## config.mk

```make
export PLATFORM = ihp-sg13g2
export DESIGN_NAME = pio_tx_feeder
export DESIGN_NICKNAME = d
export VERILOG_FILES = /design/src/rtl/pio_tx_feeder.sv
export SDC_FILE = /design/constraint.sdc
export NUM_CORES = 1
export LEC_CHECK = 0
export BUFFER_PORTS_ARGS = -buffer_cell sg13g2_buf_2
export CAP_MARGIN = 40
export CORE_ASPECT_RATIO = 0.7
export CORE_MARGIN = 18
export CORE_UTILIZATION = 54
export DETAILED_ROUTE_END_ITERATION = 6
export PLACE_DENSITY = 0.82
export SLEW_MARGIN = 0
export SYNTH_ARGS = -nofsm -noshare
export SYNTH_HDL_FRONTEND = slang
export SYNTH_SLANG_ARGS = --single-unit
```

## constraint.sdc

```tcl
create_clock -name clk -period 1.5 [get_ports clk]
set_input_delay 0.075 -clock clk [delete_from_list [all_inputs] [get_ports clk]]
set_output_delay 0.075 -clock clk [all_outputs]
set_load 0.1 [all_outputs]
```

## src/rtl/pio_tx_feeder.sv

```systemverilog
// pio_tx_feeder: buffers a byte stream in a small FIFO and feeds it to one
// PIO state machine TX FIFO as PUSH actions, throttled by that machine's full flag.
//
// Ports:
//   clk, reset        system clock, synchronous active-high reset
//   in_data/in_valid  upstream byte and its valid
//   in_ready          local FIFO can accept a byte
//   action/din/mindex registered PIO action bus (NONE=0, PUSH=4)
//   full/empty        PIO TX FIFO flags; only full[SM] steers the FSM
//   count             bytes held in the local FIFO
//   busy              FIFO not empty or a push sequence in progress
module pio_tx_feeder #(
    parameter int DEPTH = 4,
    parameter int SM    = 0
) (
    input  logic                     clk,
    input  logic                     reset,
    input  logic [7:0]               in_data,
    input  logic                     in_valid,
    output logic                     in_ready,
    output logic [3:0]               action,
    output logic [31:0]              din,
    output logic [1:0]               mindex,
    input  logic [3:0]               full,
    input  logic [3:0]               empty,
    output logic [$clog2(DEPTH):0]   count,
    output logic                     busy
);

    localparam int AW = $clog2(DEPTH);
    localparam int CW = AW + 1;

    localparam logic [1:0] S_IDLE  = 2'd0;
    localparam logic [1:0] S_ISSUE = 2'd1;
    localparam logic [1:0] S_HOLD  = 2'd2;

    localparam logic [3:0] ACT_NONE = 4'd0;
    localparam logic [3:0] ACT_PUSH = 4'd4;

    localparam logic [1:0]  SM_IDX    = 2'(SM);
    localparam logic [CW-1:0] DEPTH_C = CW'(DEPTH);

    logic [7:0]    mem [DEPTH];
    logic [AW-1:0] wr_ptr;
    logic [AW-1:0] rd_ptr;
    logic [1:0]    state;
    logic          wr;
    logic          pop;

    // Only full[SM] matters; the rest of full[] and all of empty[] are
    // observation-only inputs.
    logic unused_flags;
    assign unused_flags = ^{empty, full};

    assign in_ready = !reset && (count < DEPTH_C);
    assign wr       = in_valid && in_ready;
    assign pop      = (state == S_IDLE) && (count != '0) && !full[SM];
    assign busy     = (count != '0) || (state != S_IDLE);

    // Storage carries no reset; validity is tracked by count alone.
    always_ff @(posedge clk) begin
        if (wr) begin
            mem[wr_ptr] <= in_data;
        end
    end

    always_ff @(posedge clk) begin
        if (reset) begin
            wr_ptr <= '0;
            rd_ptr <= '0;
            count  <= '0;
        end else begin
            if (wr) begin
                wr_ptr <= wr_ptr + 1'b1;
            end
            if (pop) begin
                rd_ptr <= rd_ptr + 1'b1;
            end
            count <= count + CW'(wr) - CW'(pop);
        end
    end

    always_ff @(posedge clk) begin
        if (reset) begin
            state  <= S_IDLE;
            action <= ACT_NONE;
            din    <= '0;
            mindex <= SM_IDX;
        end else begin
            mindex <= SM_IDX;
            case (state)
                S_IDLE: begin
                    if (pop) begin
                        action <= ACT_PUSH;
                        din    <= {24'h0, mem[rd_ptr]};
                        state  <= S_ISSUE;
                    end else begin
                        action <= ACT_NONE;
                    end
                end
                S_ISSUE: begin
                    action <= ACT_NONE;
                    din    <= '0;
                    state  <= S_HOLD;
                end
                // Dead cycle: lets the PIO full flag reflect the push
                // before IDLE samples it again.
                S_HOLD: begin
                    action <= ACT_NONE;
                    state  <= S_IDLE;
                end
                default: begin
                    action <= ACT_NONE;
                    din    <= '0;
                    state  <= S_IDLE;
                end
            endcase
        end
    end

endmodule
```

==> results.json <==
{
  "yosys_warnings": 1,
  "drive_gt1_share_pct": 14.8,
  "rsz0062_at_grt": "false",
  "grt_max_degree": 9,
  "fillCellCount": 371,
  "setup_viol": 0,
  "setup-tns-final_ps": 0,
  "mostFrequentLayoutCell": "tiehi",
  "ys_seq_area_share_pct": 57.6,
  "wirelength_um": 6900,
  "dr_total_vias": 1433,
  "die-area_um2": 16100,
  "holdCritPathClass": "input port to flop",
  "power.internal_uw": 2810,
  "cts_resized": 0,
  "slew_violations": 0,
  "clockRootBuffer": "buf_4",
  "vias_per_cell": 4.94,
  "cts_hold_buffers": 0,
  "sw_frac_of_total_pct": 24.9,
  "cts_max_level": 3,
  "cts_setup_buffers": 0,
  "dp.cells": 277,
  "power.switching_uw": 931,
  "grt_pass1_vias": 1612,
  "instances_no_fill": 290,
  "final_antenna_net_count": 0,
  "cts_tree": "built",
  "cts_buffer_depth": 2,
  "pwr-share-comb_pct": 21.9,
  "well_tap_count": 0,
  "hold_start": "reset",
  "synth-seq-cells": 52,
  "gp_congestion": 0.549,
  "grt_pass1_wl_um": 10600,
  "insertion_delay_ps": 240,
  "pin_count": 62,
  "whs_endpoint": "state[0]",
  "syn_inst": 197,
  "p_leak_uw": 0.182,
  "synth_area_um2": 4420,
  "cp.required_ps": 1630,
  "period_needed_ps": 1160,
  "timing.fmax_mhz": 866,
  "cp.arrival_ps": 1280,
  "drtIter0Drc": 93,
  "worst_pin_slew_ps": 437,
  "criticalPathCategory": "flop to flop",
  "start_util_pct": 57.3,
  "overflow": 0,
  "drv_fanout": 0,
  "placed_area_um2": 5050,
  "grt_usage_pct": 6.17,
  "seq_power_share_pct": 64.2,
  "clock-sinks": 52,
  "cts_made_buffers": 9,
  "p_clk_share_pct": 13.9,
  "die_w_um": 144,
  "worst-path-max-fanout": 8,
  "max_slew_margin_pct": 82.6,
  "p_total_uw": 3750,
  "timing.rr.start": "count[2]",
  "coreArea_um2": 7720,
  "first_pass_iters": 4,
  "hold_viol_final": 0,
  "design_area_um2": 5200,
  "finalNetCount": 307,
  "synth.distinct_cells": 27,
  "maxCapViolations": 0,
  "layout_common_cells": "tiehi (52), dfrbpq_1 (51), mux2_1 (32), tielo (29), buf_2 (25)",
  "area_delta_synth_final_pct": 17.6,
  "hpwl_um": 5240,
  "cp-end-kind": "flop",
  "clock_skew_ps": 4.97,
  "avgSynthCellArea_um2": 22.4,
  "reg2reg_slack_ps": 340,
  "hold_path_depth": 2,
  "num_antenna_cells": 0,
  "die_y_um": 112,
  "power_density_nw_per_um2": 721,
  "drt_drc_violations_left": 0,
  "rows": 19,
  "start_kind": "flop",
  "worstReg2RegEnd": "mem[0][6]",
  "post_drt_wl_per_cell_um": 23.8,
  "period_share_pct": 77.0,
  "rr_worst_depth": 4,
  "outcome": "finished, final reports clean",
  "vdd_drop_max_v": 0.00570,
  "placement.io_buffers": 25,
  "clkTransAtPathRegs_ps": 50,
  "antenna_found_initial": 0
}
==> kinds of logic after synthesis <==
group | share of synthesized area [%]
AOI/OAI and AO/OA | 3.86
xor gates and xnor gates | 1.64
buffers and inverters | 7.71
DFF | 57.6
muxes | 20.0
other | 0.328
and+or+nand+nor | 8.82
==> per-stage QoR <==
| step | util [%] | hold slack [ps] | setup WS [ps] |
|---|---|---|---|
| 2_1_floorplan | - | 204 | 30.5 |
| 5_1_grt | 67.3 | 18.2 | 265 |
| 3_5_place_dp | 65.3 | 267 | 350 |
| 3_3_place_gp | 65.3 | 257 | 388 |
| 6_report | 67.3 | 30.3 | 345 |
| 4_1_cts | 67.3 | 21.4 | 340 |
==> power groups by stage <==
stage / Clock, uW / Combinational, uW / Sequential (uW)
global placement: 0 / 804 / 2420
CTS: 535 / 822 / 2410
detailed placement: 0 / 818 / 2430
floorplan: 0 / 586 / 2520
global route: 581 / 878 / 2430
finish: 519 / 821 / 2410
==> state kept, by name (all words and copies together), names as in the netlist, named ones only <==
register	flops
din	8
state	2
wr_ptr	2
mem	32
action	1
count	3
rd_ptr	2
==> synthesized netlist by cell type <==
cell type,n,area (um2)
mux4_1,8,305
inv_1,12,65.3
xnor2_1,5,72.6
nor2_2,1,10.9
tiehi,1,7.26
or3_1,1,12.7
nor4_2,3,65.3
buf_4,2,29.0
buf_1,34,247
o21ai_1,4,36.3
nor2_1,7,50.8
and3_1,1,12.7
a21oi_1,2,18.1
nor4_1,8,87.1
nand2b_2,1,14.5
nor2b_1,1,9.07
nand3_1,1,9.07
nand4_1,2,21.8
and2_1,1,9.07
mux2_1,32,581
dfrbpq_1,52,2550
nor3_2,1,16.3
nor3_1,5,45.4
a221oi_1,1,14.5
nand3b_1,2,25.4
a21o_1,8,102
tielo,1,7.26
==> layout make-up <==
type / instances / area [um2] / area share (%)
Clock buffer: 9 / 131 / 2.51
Sequential cell: 52 / 2550 / 49.0
Clock inverter: 4 / 21.8 / 0.419
Timing Repair Buffer: 37 / 314 / 6.04
Inverter: 12 / 65.3 / 1.26
Multi-Input combinational cell: 95 / 1530 / 29.4
Tie cell: 81 / 588 / 11.3
==> how the worst max path moves through the flow <==
stage	from	slack, ps	depth (start not counted)	end
3_5_place_dp	count[2]	350	4	mem[0][6]
2_1_floorplan	count[0]	30	2	busy
5_1_grt	count[1]	270	5	din[2]
6_report	count[2]	340	4	mem[0][6]
4_1_cts	count[2]	340	4	mem[0][2]
3_3_place_gp	count[2]	390	4	mem[0][6]
==> routing by layer <==
metal / track usage [%] / vias up / routed length, um / share of wire [%]
Metal1: - / 816 / - / -
Metal4: 0 / 0 / 126 / 1.8
Metal2: 15.0 / 602 / 3630 / 53
Metal3: 10.3 / 15 / 3140 / 46
Metal5: 0 / - / 0 / 0
==> critical path, stage by stage (launching register included) <==
cell,delay (ps)
dfrbpq_2,230
nand2b_2,190
nor4_2,110
buf_1,290
mux2_1,230
Power figures use the tool's default switching activity.
